File: config.mk
export PLATFORM = ihp-sg13g2
export DESIGN_NAME = serial_adder_nb
export DESIGN_NICKNAME = d
export VERILOG_FILES = /design/src/rtl/serial_adder_pkg.sv /design/src/rtl/fulladder_chunk.sv /design/src/rtl/serial_adder_nb.sv
export SDC_FILE = /design/constraint.sdc
export NUM_CORES = 1
export LEC_CHECK = 0
export ABC_AREA = 1
export ABC_CLOCK_PERIOD_IN_PS = 1200
export BUFFER_PORTS_ARGS = -buffer_cell sg13g2_buf_2
export CORE_MARGIN = 20
export CORE_UTILIZATION = 40
export CTS_BUF_LIST = sg13g2_buf_8
export DETAILED_ROUTE_END_ITERATION = 6
export PLACE_DENSITY = 0.58
export SYNTH_ARGS = -nofsm -noshare
export SYNTH_HDL_FRONTEND = slang
export SYNTH_HIERARCHICAL = 1
export SYNTH_SLANG_ARGS = --single-unit
File: constraint.sdc
create_clock -name clk -period 1.2 [get_ports clk]
set_input_delay 0 -clock clk [delete_from_list [all_inputs] [get_ports clk]]
set_output_delay 0 -clock clk [all_outputs]
set_load 0.01 [all_outputs]
File: src/rtl/serial_adder_pkg.sv
// Shared definitions for the serial adder: FSM state encoding and default geometry.
package serial_adder_pkg;

  typedef enum logic [1:0] {
    IDLE = 2'd0,
    RUN  = 2'd1,
    DONE = 2'd2
  } state_t;

  localparam int unsigned DEF_WIDTH = 16;
  localparam int unsigned DEF_CHUNK = 4;

endpackage

File: src/rtl/fulladder_chunk.sv
// Combinational CHUNK-bit ripple-carry adder slice used once per serial adder.
module fulladder_chunk
  import serial_adder_pkg::*;
#(
  parameter int unsigned CHUNK = DEF_CHUNK
) (
  input  logic [CHUNK-1:0] a,
  input  logic [CHUNK-1:0] b,
  input  logic             cin,
  output logic [CHUNK-1:0] sum,
  output logic             cout
);

  logic [CHUNK:0] c;

  always_comb begin
    c    = '0;
    sum  = '0;
    c[0] = cin;
    for (int unsigned i = 0; i < CHUNK; i++) begin
      sum[i]   = a[i] ^ b[i] ^ c[i];
      c[i+1]   = (a[i] & b[i]) | (c[i] & (a[i] ^ b[i]));
    end
    cout = c[CHUNK];
  end

endmodule

File: src/rtl/serial_adder_nb.sv
// Multi-cycle WIDTH-bit adder summing CHUNK bits per clock with a start/busy/done handshake.
// Define SERIAL_ADDER_SUB_EN to add the sub port (a - b via ~b and carry-in of 1).
module serial_adder_nb
  import serial_adder_pkg::*;
#(
  parameter int unsigned WIDTH = DEF_WIDTH,
  parameter int unsigned CHUNK = DEF_CHUNK
) (
  input  logic             clk,
  input  logic             rst_n,
  input  logic             start,
  input  logic [WIDTH-1:0] a,
  input  logic [WIDTH-1:0] b,
  input  logic             cin,
`ifdef SERIAL_ADDER_SUB_EN
  input  logic             sub,
`endif
  output logic             busy,
  output logic             done,
  output logic [WIDTH-1:0] sum,
  output logic             carry,
  output logic             overflow
);

  localparam int unsigned NCHUNK = WIDTH / CHUNK;
  localparam int unsigned IDXW   = (NCHUNK > 1) ? $clog2(NCHUNK) : 1;
  localparam logic [IDXW-1:0] LAST = IDXW'(NCHUNK - 1);

  if (CHUNK == 0 || (WIDTH % CHUNK) != 0) begin : g_bad_geometry
    $error("serial_adder_nb: WIDTH must be a non-zero multiple of CHUNK");
  end

  state_t          state, state_nx;
  logic            accept;
  logic [IDXW-1:0] idx;
  logic            tail;
  logic [WIDTH-1:0] a_sh, b_sh, part;
  logic            carry_r;
  logic            a_msb, b_msb;
  logic [WIDTH-1:0] b_eff;
  logic            cin_eff;
  logic [CHUNK-1:0] chunk_sum;
  logic            chunk_cout;

  always_comb begin
    b_eff   = b;
    cin_eff = cin;
`ifdef SERIAL_ADDER_SUB_EN
    if (sub) begin
      b_eff   = ~b;
      cin_eff = 1'b1;
    end
`endif
  end

  assign accept = start && (state != RUN);
  assign busy   = (state == RUN);
  assign done   = (state == DONE);

  always_comb begin
    state_nx = state;
    unique case (state)
      IDLE:    state_nx = accept ? RUN : IDLE;
      RUN:     state_nx = tail ? DONE : RUN;
      DONE:    state_nx = accept ? RUN : IDLE;
      default: state_nx = IDLE;
    endcase
  end

  always_ff @(posedge clk or negedge rst_n) begin
    if (!rst_n) state <= IDLE;
    else        state <= state_nx;
  end

  fulladder_chunk #(.CHUNK(CHUNK)) u_fa (
    .a    (a_sh[CHUNK-1:0]),
    .b    (b_sh[CHUNK-1:0]),
    .cin  (carry_r),
    .sum  (chunk_sum),
    .cout (chunk_cout)
  );

  // tail marks that the last chunk is stored; the following RUN cycle publishes
  // the result, giving the NCHUNK+1 edge latency from the accepting edge.
  always_ff @(posedge clk or negedge rst_n) begin
    if (!rst_n) begin
      a_sh     <= '0;
      b_sh     <= '0;
      part     <= '0;
      carry_r  <= 1'b0;
      a_msb    <= 1'b0;
      b_msb    <= 1'b0;
      idx      <= '0;
      tail     <= 1'b0;
      sum      <= '0;
      carry    <= 1'b0;
      overflow <= 1'b0;
    end else if (accept) begin
      a_sh    <= a;
      b_sh    <= b_eff;
      part    <= '0;
      carry_r <= cin_eff;
      a_msb   <= a[WIDTH-1];
      b_msb   <= b_eff[WIDTH-1];
      idx     <= '0;
      tail    <= 1'b0;
    end else if (state == RUN) begin
      if (!tail) begin
        a_sh    <= a_sh >> CHUNK;
        b_sh    <= b_sh >> CHUNK;
        part    <= WIDTH'({chunk_sum, part} >> CHUNK);
        carry_r <= chunk_cout;
        if (idx == LAST) tail <= 1'b1;
        else             idx  <= idx + 1'b1;
      end else begin
        sum      <= part;
        carry    <= carry_r;
        overflow <= (a_msb == b_msb) && (part[WIDTH-1] != a_msb);
      end
    end
  end

endmodule

File: ihp-sg13g2_excerpts/config.mk
# From ihp-sg13g2/config.mk (excerpt)
# The design's config.mk overrides what is set with ?=.
export DONT_USE_CELLS += \
sg13g2_lgcp_1 \
sg13g2_sighold \
sg13g2_slgcp_1 \
sg13g2_dfrbp_2
export MIN_ROUTING_LAYER    ?= Metal2
export MAX_ROUTING_LAYER    ?= Metal5
File: ihp-sg13g2_excerpts/tech.lef
# From ihp-sg13g2/lef/sg13g2_tech.lef (excerpt)
LAYER Metal2
  TYPE ROUTING ;
  DIRECTION VERTICAL ;
  PITCH 0.48 ;
  WIDTH 0.20 ;
END Metal2
LAYER Metal3
  TYPE ROUTING ;
  DIRECTION HORIZONTAL ;
  PITCH 0.42 ;
  WIDTH 0.20 ;
END Metal3
LAYER Metal4
  TYPE ROUTING ;
  DIRECTION VERTICAL ;
  PITCH 0.48 ;
  WIDTH 0.20 ;
END Metal4
LAYER Metal5
  TYPE ROUTING ;
  DIRECTION HORIZONTAL ;
  PITCH 0.42 ;
  WIDTH 0.20 ;
END Metal5
# From ihp-sg13g2/lef/sg13g2_stdcell.lef (excerpt)
SITE CoreSite
  CLASS CORE ;
  SIZE 0.48 BY 3.78 ;
END CoreSite
File: ihp-sg13g2_excerpts/setRC.tcl
# From ihp-sg13g2/setRC.tcl (excerpt)
# kohm/um and pF/um, for estimates until the routed wires are extracted.
set_layer_rc -layer Metal2 -resistance 2.53519E-03 -capacitance 1.69121E-04
set_layer_rc -layer Metal3 -resistance 1.54329E-03 -capacitance 1.82832E-04
set_layer_rc -layer Metal4 -resistance 6.31424E-04 -capacitance 1.66454E-04
set_layer_rc -layer Metal5 -resistance 6.84051E-04 -capacitance 8.57431E-05
set_wire_rc -signal -resistance 2.07259E-03 -capacitance 1.73072E-04
set_wire_rc -clock -resistance 2.48603E-03 -capacitance 1.44812E-04
File: ihp-sg13g2_excerpts/cells.lib
/* Excerpt of the cell library that the flow read, with its values unchanged. Cells: for some kinds
   of gate, the type with the most instances after synthesis (run 1). It also covers part of the
   worst setup path after layout (run 1). Delay tables are given for some arcs of that path. Other
   cells, attributes and tables are omitted. */
/* ihp-sg13g2/lib/sg13g2_stdcell_typ_1p20V_25C.lib */
library (sg13g2_stdcell_typ_1p20V_25C) {
  delay_model : table_lookup;
  capacitive_load_unit (1,pf);
  leakage_power_unit : "1pW";
  time_unit : "1ns";
  voltage_unit : "1V";
  input_threshold_pct_fall : 50;
  input_threshold_pct_rise : 50;
  nom_temperature : 25;
  nom_voltage : 1.2;
  output_threshold_pct_fall : 50;
  output_threshold_pct_rise : 50;
  slew_lower_threshold_pct_fall : 20;
  slew_lower_threshold_pct_rise : 20;
  slew_upper_threshold_pct_fall : 80;
  slew_upper_threshold_pct_rise : 80;
  operating_conditions (sg13g2_stdcell_typ_1p20V_25C) {
    process : 1;
    temperature : 25;
    voltage : 1.2;
  }
  lu_table_template (TIMING_DELAY_7x7ds1) {
    variable_1 : input_net_transition;
    variable_2 : total_output_net_capacitance;
  }
  cell (sg13g2_a21oi_1) {
    area : 9.072;
    cell_leakage_power : 114.477;
    pin (Y) {
      direction : "output";
      function : "!((A1*A2)+B1)";
      max_capacitance : 0.3;
    }
    pin (A1) {
      direction : "input";
      capacitance : 0.00301392;
      rise_capacitance : 0.00298592;
      fall_capacitance : 0.00304192;
    }
    pin (A2) {
      direction : "input";
      capacitance : 0.00304949;
      rise_capacitance : 0.00309582;
      fall_capacitance : 0.00300316;
    }
    pin (B1) {
      direction : "input";
      capacitance : 0.00287829;
      rise_capacitance : 0.0029488;
      fall_capacitance : 0.00280779;
    }
  }
  cell (sg13g2_dfrbpq_1) {
    area : 48.9888;
    cell_leakage_power : 510.516;
    pin (Q) {
      direction : "output";
      function : "IQ";
      max_capacitance : 0.3;
    }
    pin (CLK) {
      direction : "input";
      capacitance : 0.00276968;
      rise_capacitance : 0.00296935;
      fall_capacitance : 0.00253673;
    }
    pin (D) {
      direction : "input";
      capacitance : 0.00141962;
      rise_capacitance : 0.00140953;
      fall_capacitance : 0.00142972;
    }
    pin (RESET_B) {
      direction : "input";
      capacitance : 0.00508666;
      rise_capacitance : 0.00509659;
      fall_capacitance : 0.00507838;
    }
    ff (IQ,IQN) {
      clear : "RESET_B'";
      clocked_on : "CLK";
      next_state : "D";
    }
  }
  cell (sg13g2_inv_1) {
    area : 5.4432;
    cell_leakage_power : 63.0032;
    pin (Y) {
      direction : "output";
      function : "!(A)";
      max_capacitance : 0.3;
      timing () {
        related_pin : "A";
        timing_sense : negative_unate;
        timing_type : combinational;
        cell_rise (TIMING_DELAY_7x7ds1) {
          index_1 ("0.0186, 0.0966, 0.174, 0.3294, 0.6408, 1.263, 2.5074");
          index_2 ("0.001, 0.0234, 0.039, 0.0648, 0.108, 0.18, 0.3");
          values ( \
            "0.0205647, 0.0848969, 0.128137, 0.199515, 0.318905, 0.518173, 0.849492", \
            "0.0398334, 0.127379, 0.172342, 0.243951, 0.363448, 0.563548, 0.894211", \
            "0.0494593, 0.16103, 0.211237, 0.285953, 0.405855, 0.604919, 0.93662", \
            "0.06145, 0.213087, 0.276414, 0.363301, 0.491278, 0.693125, 1.02497", \
            "0.0755205, 0.288689, 0.374069, 0.487653, 0.64212, 0.86334, 1.20383", \
            "0.0904964, 0.386189, 0.508826, 0.663145, 0.869187, 1.1435, 1.52963", \
            "0.103076, 0.507299, 0.680755, 0.904929, 1.19043, 1.56201, 2.05537" \
          );
        }
      }
    }
    pin (A) {
      direction : "input";
      capacitance : 0.00286745;
      rise_capacitance : 0.0029192;
      fall_capacitance : 0.00281571;
    }
  }
  cell (sg13g2_nand2_1) {
    area : 7.2576;
    cell_leakage_power : 81.2456;
    pin (Y) {
      direction : "output";
      function : "!(A*B)";
      max_capacitance : 0.3;
    }
    pin (A) {
      direction : "input";
      capacitance : 0.00288593;
      rise_capacitance : 0.00292764;
      fall_capacitance : 0.00284422;
    }
    pin (B) {
      direction : "input";
      capacitance : 0.00297812;
      rise_capacitance : 0.00309603;
      fall_capacitance : 0.0028602;
    }
  }
  cell (sg13g2_nand2_2) {
    area : 10.8864;
    pin (Y) {
      direction : "output";
      function : "!(A*B)";
      max_capacitance : 0.6;
      timing () {
        related_pin : "A";
        timing_sense : negative_unate;
        timing_type : combinational;
        cell_rise (TIMING_DELAY_7x7ds1) {
          index_1 ("0.0186, 0.0966, 0.174, 0.3294, 0.6408, 1.263, 2.5074");
          index_2 ("0.001, 0.0468, 0.078, 0.1296, 0.216, 0.36, 0.6");
          values ( \
            "0.0204448, 0.0866931, 0.130066, 0.201709, 0.321519, 0.521535, 0.854174", \
            "0.0389719, 0.129352, 0.17423, 0.246253, 0.366263, 0.566894, 0.898911", \
            "0.0479238, 0.162963, 0.213153, 0.287989, 0.408361, 0.608127, 0.94122", \
            "0.0586559, 0.215349, 0.278572, 0.365618, 0.493871, 0.696396, 1.0294", \
            "0.0700427, 0.290943, 0.376267, 0.490198, 0.644725, 0.866484, 1.20814", \
            "0.0791267, 0.387389, 0.510154, 0.665455, 0.870482, 1.14542, 1.53377", \
            "0.0791996, 0.503868, 0.678895, 0.90381, 1.19155, 1.56492, 2.05927" \
          );
        }
      }
    }
    pin (A) {
      direction : "input";
      capacitance : 0.00559162;
      rise_capacitance : 0.00568422;
      fall_capacitance : 0.00549903;
    }
    pin (B) {
      direction : "input";
      capacitance : 0.00571313;
      rise_capacitance : 0.00595231;
      fall_capacitance : 0.00547395;
    }
  }
  cell (sg13g2_o21ai_1) {
    area : 9.072;
    cell_leakage_power : 126.64;
    pin (Y) {
      direction : "output";
      function : "!((A1+A2)*B1)";
      max_capacitance : 0.3;
    }
    pin (A1) {
      direction : "input";
      capacitance : 0.00337155;
      rise_capacitance : 0.00346418;
      fall_capacitance : 0.00327892;
    }
    pin (A2) {
      direction : "input";
      capacitance : 0.0033406;
      rise_capacitance : 0.00352754;
      fall_capacitance : 0.00315366;
    }
    pin (B1) {
      direction : "input";
      capacitance : 0.00320963;
      rise_capacitance : 0.00329962;
      fall_capacitance : 0.00311964;
    }
  }
}
* The excerpt's cells in the synthesized netlist (run 1)
** Cells by type
- nand2_1 :: number 104, area of all instances 754.8 µm²
- dfrbpq_1 :: number 74, area of all instances 3625.2 µm²
- inv_1 :: number 32, area of all instances 174.2 µm²
- o21ai_1 :: number 31, area of all instances 281.2 µm²
- a21oi_1 :: number 27, area of all instances 244.9 µm²
- nand2_2 :: number 6, area of all instances 65.3 µm²
- other types (14) :: number 96, area of all instances 988.8 µm²
- all cells :: number 370, area of all instances 6134.5 µm²

* Slew, load and delay along the final worst setup path (run 1)
Extracted parasitics: loads include the wires, and delays are computed at the effective capacitance, not at the whole load.
** Start of the path
- Path type :: reg2reg
- Clock arrival at the launching flip-flop :: 0.2220 ns
** Arc by arc
- dfrbpq_1 :: timing arc CLK to Q, edge in and out rise to fall, input wire delay 0.0000 ns, input transition 0.0282 ns, fanout 2, load 0.0106 pF, cell delay 0.1824 ns, output arrival 0.4044 ns
- inv_1 :: timing arc A to Y, edge in and out fall to rise, input wire delay 0.0001 ns, input transition 0.0411 ns, fanout 2, load 0.0073 pF, cell delay 0.0461 ns, output arrival 0.4505 ns
- nand2_1 :: timing arc A to Y, edge in and out rise to fall, input wire delay 0.0000 ns, input transition 0.0404 ns, fanout 4, load 0.0189 pF, cell delay 0.1157 ns, output arrival 0.5663 ns
- nand2_2 :: timing arc A to Y, edge in and out fall to rise, input wire delay 0.0001 ns, input transition 0.1195 ns, fanout 7, load 0.0327 pF, cell delay 0.1091 ns, output arrival 0.6755 ns
- nand2_2 :: timing arc B to Y, edge in and out rise to fall, input wire delay 0.0003 ns, input transition 0.0931 ns, fanout 6, load 0.0331 pF, cell delay 0.1347 ns, output arrival 0.8105 ns
- buf_1 :: timing arc A to X, edge in and out fall to fall, input wire delay 0.0003 ns, input transition 0.1165 ns, fanout 8, load 0.0393 pF, cell delay 0.1828 ns, output arrival 0.9936 ns
- o21ai_1 :: timing arc A2 to Y, edge in and out fall to rise, input wire delay 0.0007 ns, input transition 0.1271 ns, fanout 1, load 0.0059 pF, cell delay 0.1333 ns, output arrival 1.1277 ns
** At the end point
- Arrival time :: 1.1277 ns
- Data required time :: 1.2829 ns
- Setup slack :: 0.1552 ns

==> impl_metrics.json, run 1 <==
{
  "wl_per_cell_um": 21.60,
  "postSynthCellCount": 370,
  "antenna_left": 0,
  "cp-start-kind": "flip-flop",
  "syn_area_um2": 6134,
  "viasPerCell": 5.349,
  "yosys.area.top_type_share": 0.5909,
  "die_h_um": 163.8,
  "status": "complete, but fails checks",
  "taps": 0,
  "synth.net_count": 406,
  "drt_wl_total_mm": 10.72,
  "post-cts-setup-buffers": 0,
  "ios": 56,
  "grt_pass1_wl_mm": 17.14,
  "grt_usage": 0.05708,
  "grt_max_degree": 17,
  "clk_latency_ns": 0.22,
  "post-synth-top-area-cell": "dfrbpq_1",
  "antennaDiodeCount": 0,
  "crit_required_ns": 1.28,
  "synth_area_per_cell_um2": 16.58,
  "ir_drop_uv": 24100,
  "drtIter0Drc": 130,
  "final_nets": 528,
  "synth_seq_cells": 74,
  "fillers": 892,
  "die-area_um2": 26840,
  "grt_pass1_vias": 2774,
  "arrival_ns": 1.13,
  "htree_num_levels": 4,
  "tightest_slew_ns": 0.2307,
  "vias": 2653,
  "placed_area_um2": 6746,
  "drive_above_1_share": 0.1895,
  "yosys-top-cells-area": "dfrbpq_1, nand2_1, o21ai_1",
  "final.min_clock_period_ns": 1.045,
  "die_x_um": 163.8,
  "setup_viol": 0,
  "max_freq_mhz": 957.1,
  "start_util": 0.4111,
  "core_area_um2": 14920,
  "min_period_over_period": 0.8707,
  "stdcell_area_um2": 7506,
  "io_buffers": 55,
  "power_density_nw_per_um2": 1331,
  "stdcell_count": 496,
  "drv_slew": 0,
  "cts_buffer_depth": 2,
  "whs_ns": 0.01362,
  "path_clk_slew_ns": 0.03,
  "drc": 0,
  "syn_to_final_growth_pct": 22.36,
  "drv_fanout": 1,
  "place_congestion": 0.5002,
  "grt-ovfl-total": 0,
  "maxCapViolations": 0,
  "ys_seq_area_frac": 0.5909,
  "violations": "max-fanout violations",
  "slew_headroom": 0.9080,
  "ys_types": 20,
  "yosys_warnings": 4,
  "rsz0062_at_grt": "false",
  "clkSinkCount": 74,
  "finalSetupTns_ns": 0,
  "finalHoldViolCount": 0,
  "root_buffer": "buf_8",
  "cp_max_fo": 8,
  "worstSetupEndpointType": "flip-flop",
  "worstSetupPathType": "flip-flop to flip-flop",
  "hold_class": "input port to flip-flop",
  "dp_cells": 453,
  "rows": 32,
  "antenna_found_initial": 0,
  "skew_ns": 0.002972,
  "cts_tree": "done",
  "hpwlAfterDp_mm": 8.157,
  "leakage_uw": 0.5024,
  "cts_buffers": 17,
  "firstDrtPassIters": 4
}
path summary, 6_finish.rpt:
| path | slack [ns] | to | start | cells past startpoint |
|---|---|---|---|---|
| setup / recovery | 0.16 | part[2]$_DFFE_PN0P_ | state[1]$_DFF_PN0_ | 6 |
| max in group asynchronous | 0.42 | b_sh[2]$_DFFE_PN0P_ | rst_n | 4 |
| min in group asynchronous | 0.35 | a_msb$_DFFE_PN0P_ | rst_n | 2 |
| hold / removal | 0.01 | b_sh[1]$_DFFE_PN0P_ | b[1] | 4 |
| setup reg to reg | 0.16 | part[2]$_DFFE_PN0P_ | state[1]$_DFF_PN0_ | 6 |
| hold reg to reg | 0.28 | part[4]$_DFFE_PN0P_ | part[8]$_DFFE_PN0P_ | 2 |
worst max-delay path: stages (launching register included):
cell	delay, ns
dfrbpq_1	0.18
inv_1	0.05
nand2_1	0.12
nand2_2	0.11
nand2_2	0.13
buf_1	0.18
o21ai_1	0.13
sequential cells by signal, summed over array words and instances (netlist names):
register  count
state         2
a_sh         16
idx           2
b_sh         16
a_msb         1
carry         1
tail          1
b_msb         1
carry_r       1
sum          16
part         16
overflow      1
layout by cell type, fill, tap and decap left out:
cell type	instances
nor2_2	3
buf_4	3
mux2_1	1
inv_1	38
xor2_1	5
nand2b_1	7
inv_4	2
a21oi_1	27
nand2_2	6
nor2_1	21
dfrbpq_1	74
nand2_1	104
nand3_1	29
buf_2	60
inv_2	2
buf_8	18
buf_1	35
dlygate4sd3_1	20
o21ai_1	31
nor2b_1	9
xnor2_1	1
final cells by class:
type	count	area, um^2	area share
Clock inverter	6	32.66	0.004351
Multi-Input combinational cell	244	2045	0.2724
Inverter	36	210.5	0.02804
Sequential cell	74	3625	0.4830
Clock buffer	17	401.0	0.05342
Timing Repair Buffer	119	1192	0.1588
cell usage after synthesis:
cell type  instances
inv_2              2
buf_4              2
nor2_1            21
buf_1              2
dfrbpq_1          74
o21ai_1           31
buf_2              5
nand2_2            6
nand3_1           29
inv_1             32
buf_8              7
nor2b_1            9
mux2_1             1
nand2b_1           7
a21oi_1           27
inv_4              2
nand2_1          104
nor2_2             3
xor2_1             5
xnor2_1            1
cell families after synthesis:
| kind of cell | after synthesis | synth area share |
|---|---|---|
| AO/OA/AOI/OAI | 58 | 0.08577 |
| XOR/XNOR | 6 | 0.01420 |
| buffers and inverters | 52 | 0.07572 |
| flip-flops | 74 | 0.5909 |
| multiplexers | 1 | 0.002958 |
| AND/OR/NAND/NOR | 179 | 0.2304 |
power by group:
part | switching, uW | internal (uW)
registers | 369 | 4980
clock network | 648 | 1040
logic | 1760 | 1190
total | 2770 | 7220
repair_timing:
| action | 4_1_cts | 5_1_grt |
|---|---|---|
| hold buffers | 20 | 0 |
| resized for setup | 0 | 0 |
| hold endpoints to repair | 24 | 0 |
layer usage:
layer | GRT usage | vias up | wire (um)
Metal1 | - | 1493 | -
Metal2 | 0.1464 | 1142 | 5913
Metal3 | 0.08858 | 18 | 4699
Metal4 | 0 | 0 | 103
Metal5 | 0 | - | 0
per-stage QoR:
| stage | utilization | total power [uW] | setup WS (ns) |
|---|---|---|---|
| after floorplan | - | 7459 | 0.2928 |
| after global placement | 0.4521 | 8294 | 0.1549 |
| after detailed placement | 0.4521 | 8331 | 0.1593 |
| after CTS | 0.5030 | 10090 | 0.1456 |
| after global routing | 0.5030 | 10630 | 0.03453 |
| final | 0.5030 | 9991 | 0.1551 |
Note: power is estimated with default switching activity, not from simulation.
==> run 2: changes to the inputs <==
--- a/config.mk
+++ b/config.mk
@@ -7,12 +7,12 @@
 export LEC_CHECK = 0
 export ABC_AREA = 1
 export ABC_CLOCK_PERIOD_IN_PS = 1200
-export BUFFER_PORTS_ARGS = -buffer_cell sg13g2_buf_2
 export CORE_MARGIN = 20
 export CORE_UTILIZATION = 40
 export CTS_BUF_LIST = sg13g2_buf_8
 export DETAILED_ROUTE_END_ITERATION = 6
-export PLACE_DENSITY = 0.58
+export DONT_BUFFER_PORTS = 1
+export PLACE_DENSITY = 0.54
 export SYNTH_ARGS = -nofsm -noshare
 export SYNTH_HDL_FRONTEND = slang
 export SYNTH_HIERARCHICAL = 1
==> impl_metrics.json, run 2 (synthesized netlist as in run 1, its figures left out) <==
{
  "drv_fanout": 1,
  "wl_per_cell_um": 24.45,
  "register_area_um2": 3625,
  "r2r-end": "b_sh[11]$_DFFE_PN0P_",
  "finalSetupTns_ns": 0,
  "slowest_stage": "dfrbpq_1",
  "multiInputGateArea_um2": 2045,
  "clk_latency_ns": 0.23,
  "rsz0062_at_grt": "false",
  "slew_headroom": 0.9197,
  "grt_usage": 0.05723,
  "rr_worst_depth": 8,
  "arrival_ns": 1.19,
  "clkSinkCount": 74,
  "die_x_um": 163.8,
  "rows": 32,
  "drc": 0,
  "start_util": 0.4111,
  "setup_viol": 0,
  "timing.reg2reg.setup_slack_ns": 0.12,
  "syn_to_final_growth_pct": 16.24,
  "min_period_over_period": 0.9015,
  "cp-start-kind": "flip-flop",
  "hpwlAfterDp_mm": 7.589,
  "worstSetupEndpointType": "flip-flop",
  "worstSetupPathType": "flip-flop to flip-flop",
  "firstDrtPassIters": 4,
  "drive_above_1_share": 0.07727,
  "post-cts-setup-buffers": 0,
  "violations": "negative hold slack, max-fanout violations",
  "antenna_left": 0,
  "drv_slew": 0,
  "whs_ns": -0.1223,
  "ir_drop_uv": 21440,
  "power_density_nw_per_um2": 1374,
  "slowest_delay_ns": 0.19,
  "htree_num_levels": 4,
  "cp_cell_sequence": "inv_1 > nand2_1 > nand2_2 > inv_2 > buf_1 > nand2b_1 > nand2_1 > nand2_1",
  "max_freq_mhz": 924.4,
  "cts_resized": 0,
  "grt_pass1_vias": 2648,
  "antennaDiodeCount": 0,
  "metal3_length_mm": 4.646,
  "fillers": 874,
  "die-area_um2": 26840,
  "layout_common_cells": "nand2_1, dfrbpq_1, inv_1",
  "final.min_clock_period_ns": 1.082,
  "cts_buffer_depth": 2,
  "cts_tree": "done",
  "vias": 2502,
  "power.total_uw": 9797,
  "cts_buffers": 17,
  "viasPerCell": 5.686,
  "grt_pass1_wl_mm": 16.86,
  "critPathTopFamily": "simple AND/OR/NAND/NOR gates",
  "skew_ns": 0.01468,
  "path_common_cell": "nand2_1",
  "core_area_um2": 14920,
  "root_buffer": "buf_8",
  "antenna_found_initial": 0,
  "cp_max_fo": 8,
  "leakage_uw": 0.5292,
  "die_h_um": 163.8,
  "tightest_slew_ns": 0.2013,
  "drtIter0Drc": 104,
  "grt-ovfl-total": 0,
  "ctsHoldBuffers": 34,
  "taps": 0,
  "status": "complete, but fails checks",
  "final_common_cell": "nand2_1",
  "place_congestion": 0.5067,
  "maxCapViolations": 0,
  "drt_wl_total_mm": 10.76,
  "path_buf_inv": 3,
  "io_buffers": 0,
  "wl_metal2_mm": 5.964,
  "crit_required_ns": 1.31,
  "final_nets": 472,
  "reg2reg_from": "state[1]$_DFF_PN0_",
  "hold_class": "input port to asynchronous set/reset pin",
  "grt_max_degree": 75,
  "finalHoldViolCount": 74,
  "wl_metal4_um": 145,
  "ios": 56,
  "path_clk_slew_ns": 0.03
}
run 2: layout make-up:
type	instances	share of cell area
timing repair buffer	63	0.1145
clock inverter	6	0.004580
multi-input combinational	244	0.2868
inverter	36	0.02952
clock buffer	17	0.05623
sequential	74	0.5084
run 2: worst max-delay path by stage:
stage	start	slack (ns)	depth (start not counted)	endpoint
5_1_grt	state[0]$_DFF_PN0_	0.00003	7	b_sh[1]$_DFFE_PN0P_
6_report	state[1]$_DFF_PN0_	0.12	8	b_sh[11]$_DFFE_PN0P_
2_1_floorplan	carry_r$_DFFE_PN0P_	0.29	12	carry_r$_DFFE_PN0P_
3_3_place_gp	state[1]$_DFF_PN0_	0.18	6	part[12]$_DFFE_PN0P_
4_1_cts	state[0]$_DFF_PN0_	0.12	5	part[12]$_DFFE_PN0P_
3_5_place_dp	state[0]$_DFF_PN0_	0.14	5	part[14]$_DFFE_PN0P_
run 2: power breakdown:
group | internal [uW] | switching, uW
logic | 1030 | 1620
clock network | 1040 | 649
registers | 4990 | 469
run 2: metal layers:
metal   part of all wire  track usage  vias to the layer above
Metal1                 -            -                     1374
Metal2              0.55       0.1456                     1104
Metal3              0.43      0.08977                       24
Metal4             0.013            0                        0
Metal5                 0            0                        -
run 2: per-stage QoR:
step	utilization	area (um^2)	hold slack (ns)	instances	setup WS, ns
detailed placement	0.4116	6142	0.1070	383	0.1447
global placement	0.4116	6142	0.1019	383	0.1793
global route	0.4779	7131	-0.1365	440	0.00002709
finish	0.4779	7131	-0.1223	440	0.1182
floorplan	-	6134	0.09701	370	0.2928
CTS	0.4779	7131	-0.09676	440	0.1221
==> run 3: changes to the inputs <==
--- a/config.mk
+++ b/config.mk
@@ -6,13 +6,13 @@
 export NUM_CORES = 1
 export LEC_CHECK = 0
 export ABC_AREA = 1
-export ABC_CLOCK_PERIOD_IN_PS = 1200
+export ABC_CLOCK_PERIOD_IN_PS = 1300
 export CORE_MARGIN = 20
-export CORE_UTILIZATION = 40
+export CORE_UTILIZATION = 45
 export CTS_BUF_LIST = sg13g2_buf_8
 export DETAILED_ROUTE_END_ITERATION = 6
 export DONT_BUFFER_PORTS = 1
-export PLACE_DENSITY = 0.54
+export PLACE_DENSITY = 0.59
 export SYNTH_ARGS = -nofsm -noshare
 export SYNTH_HDL_FRONTEND = slang
 export SYNTH_HIERARCHICAL = 1
==> constraint.sdc (replaced) <==
create_clock -name clk -period 1.3 [get_ports clk]
set_input_delay 0 -clock clk [delete_from_list [all_inputs] [get_ports clk]]
set_output_delay 0 -clock clk [all_outputs]
set_load 0.01 [all_outputs]
==> impl_metrics.json, run 3 (synthesized netlist as in run 1, its figures left out) <==
{
  "firstDrtPassIters": 4,
  "min_period_over_period": 0.9063,
  "slew_headroom": 0.6674,
  "ir_drop_uv": 9393,
  "critPathLaunch": "state[1]$_DFF_PN0_",
  "reg2reg_from": "state[1]$_DFF_PN0_",
  "hpwlAfterDp_mm": 7.338,
  "status": "complete, but fails checks",
  "cts_buffer_depth": 2,
  "root_buffer": "buf_8",
  "rsz0062_at_grt": "false",
  "vias": 2495,
  "rows": 30,
  "rr_worst_depth": 7,
  "skew_ns": 0.01145,
  "cp_cell_sequence": "inv_1 > nand2_1 > nand2_2 > inv_2 > dlygate4sd3_1 > nand2_1 > o21ai_1",
  "arrival_ns": 1.28,
  "slowest_stage": "dlygate4sd3_1",
  "violations": "max-fanout violations",
  "leakage_uw": 0.4237,
  "final_nets": 475,
  "core_area_um2": 13170,
  "max_freq_mhz": 848.7,
  "path_buf_inv": 3,
  "grt_pass1_wl_mm": 17.03,
  "grt_pass1_vias": 2652,
  "utilization": 0.5452,
  "clk_latency_ns": 0.23,
  "path_common_cell": "nand2_1",
  "grt_usage": 0.06308,
  "fillers": 718,
  "power.total_uw": 9061,
  "slowest_delay_ns": 0.41,
  "final_common_cell": "nand2_1",
  "critPathTopFamily": "buffers and inverters",
  "cts_tree": "done",
  "hold_class": "input port to flip-flop",
  "grt-ovfl-total": 0,
  "io_buffers": 0,
  "antennaDiodeCount": 0,
  "setup_viol": 0,
  "multiInputGateArea_um2": 2045,
  "cts_buffers": 17,
  "viasPerCell": 5.632,
  "maxCapViolations": 0,
  "path_clk_slew_ns": 0.03,
  "stdcell_count": 443,
  "antenna_left": 0,
  "drtIter0Drc": 109,
  "finalSetupTns_ns": 0,
  "register_area_um2": 3625,
  "drv_fanout": 3,
  "htree_num_levels": 4,
  "tightest_slew_ns": 0.8339,
  "crit_end": "a_sh[12]$_DFFE_PN0P_",
  "timing.reg2reg.setup_slack_ns": 0.12,
  "drive_above_1_share": 0.08126,
  "ios": 56,
  "clkSinkCount": 74,
  "cts_resized": 0,
  "final.min_clock_period_ns": 1.178,
  "dp_cells": 382,
  "wl_per_cell_um": 24.28,
  "taps": 0,
  "cp-start-kind": "flip-flop",
  "r2r-end": "a_sh[12]$_DFFE_PN0P_",
  "crit_required_ns": 1.40,
  "grt_max_degree": 75,
  "drv_slew": 0,
  "power_density_nw_per_um2": 1262,
  "die-area_um2": 24570,
  "antenna_found_initial": 0,
  "worstSetupEndpointType": "flip-flop",
  "die_x_um": 156.8,
  "dp_slack_ns": 0.1818,
  "start_util": 0.4657,
  "syn_to_final_growth_pct": 17.07,
  "drc": 0,
  "worst_slack_ns": 0.1217,
  "place_congestion": 0.5106,
  "finalHoldViolCount": 0,
  "cp_max_fo": 6,
  "drt_wl_total_mm": 10.76,
  "die_h_um": 156.8,
  "worstSetupPathType": "flip-flop to flip-flop",
  "layout_common_cells": "nand2_1, dfrbpq_1, inv_1",
  "path_depth": 7
}
-- run 3: cell types whose count changed in the layout (fill, tap and decap cells not counted), sizes merged --
cell	before	now
dlygate4sd3	34	37
-- run 3: power by group --
group,internal [uW],total [uW],switching [uW]
registers,4600,5050,445
logic,938,2430,1490
clock network,964,1580,620
total,6500,9060,2560
-- run 3: tightest hold or removal path: stages --
cell and delay [ns]:
nand2_2 0.07, nand2_2 0.12, o21ai_1 0.07
-- run 3: layer usage --
| metal | share of wire | global-route usage | wire, um |
|---|---|---|---|
| Metal2 | 0.58 | 0.1690 | 6229 |
| Metal4 | 0.00093 | 0 | 10 |
| Metal5 | 0.00065 | 0 | 7 |
| Metal3 | 0.42 | 0.09253 | 4510 |
-- run 3: worst min-delay path by stage --
stage | startpoint | to | slack (ns) | cells after the start
floorplan | rst_n | a_msb$_DFFE_PN0P_ | 0.1 | 0
global placement | b[14] | b_sh[14]$_DFFE_PN0P_ | 0.10 | 2
detailed placement | b[14] | b_sh[14]$_DFFE_PN0P_ | 0.11 | 2
CTS | rst_n | b_sh[13]$_DFFE_PN0P_ | -0.09 | 0
global route | start | part[7]$_DFFE_PN0P_ | 0.07 | 3
finish | start | part[3]$_DFFE_PN0P_ | 0.07 | 3
-- run 3: timing repair --
item / in CTS / in global routing
hold buffers: 35 / 3
setup buffers: 0 / 0
hold endpoints to repair: 110 / 31
-- run 3: stage by stage --
stage / hold WS [ns] / area [um^2]
floorplan: 0.09701 / 6134
global placement: 0.1032 / 6098
finish: 0.07229 / 7181
CTS: -0.09138 / 7103
global route: 0.07004 / 7181
detailed placement: 0.1060 / 6098
-- run 3: layout make-up --
| type | count | share of cell area |
|---|---|---|
| flip-flops and latches | 74 | 0.5048 |
| inverters | 36 | 0.02931 |
| multi-input cells | 244 | 0.2847 |
| clock buffers | 17 | 0.05584 |
| repair buffers | 66 | 0.1208 |
| clock inverters | 6 | 0.004548 |
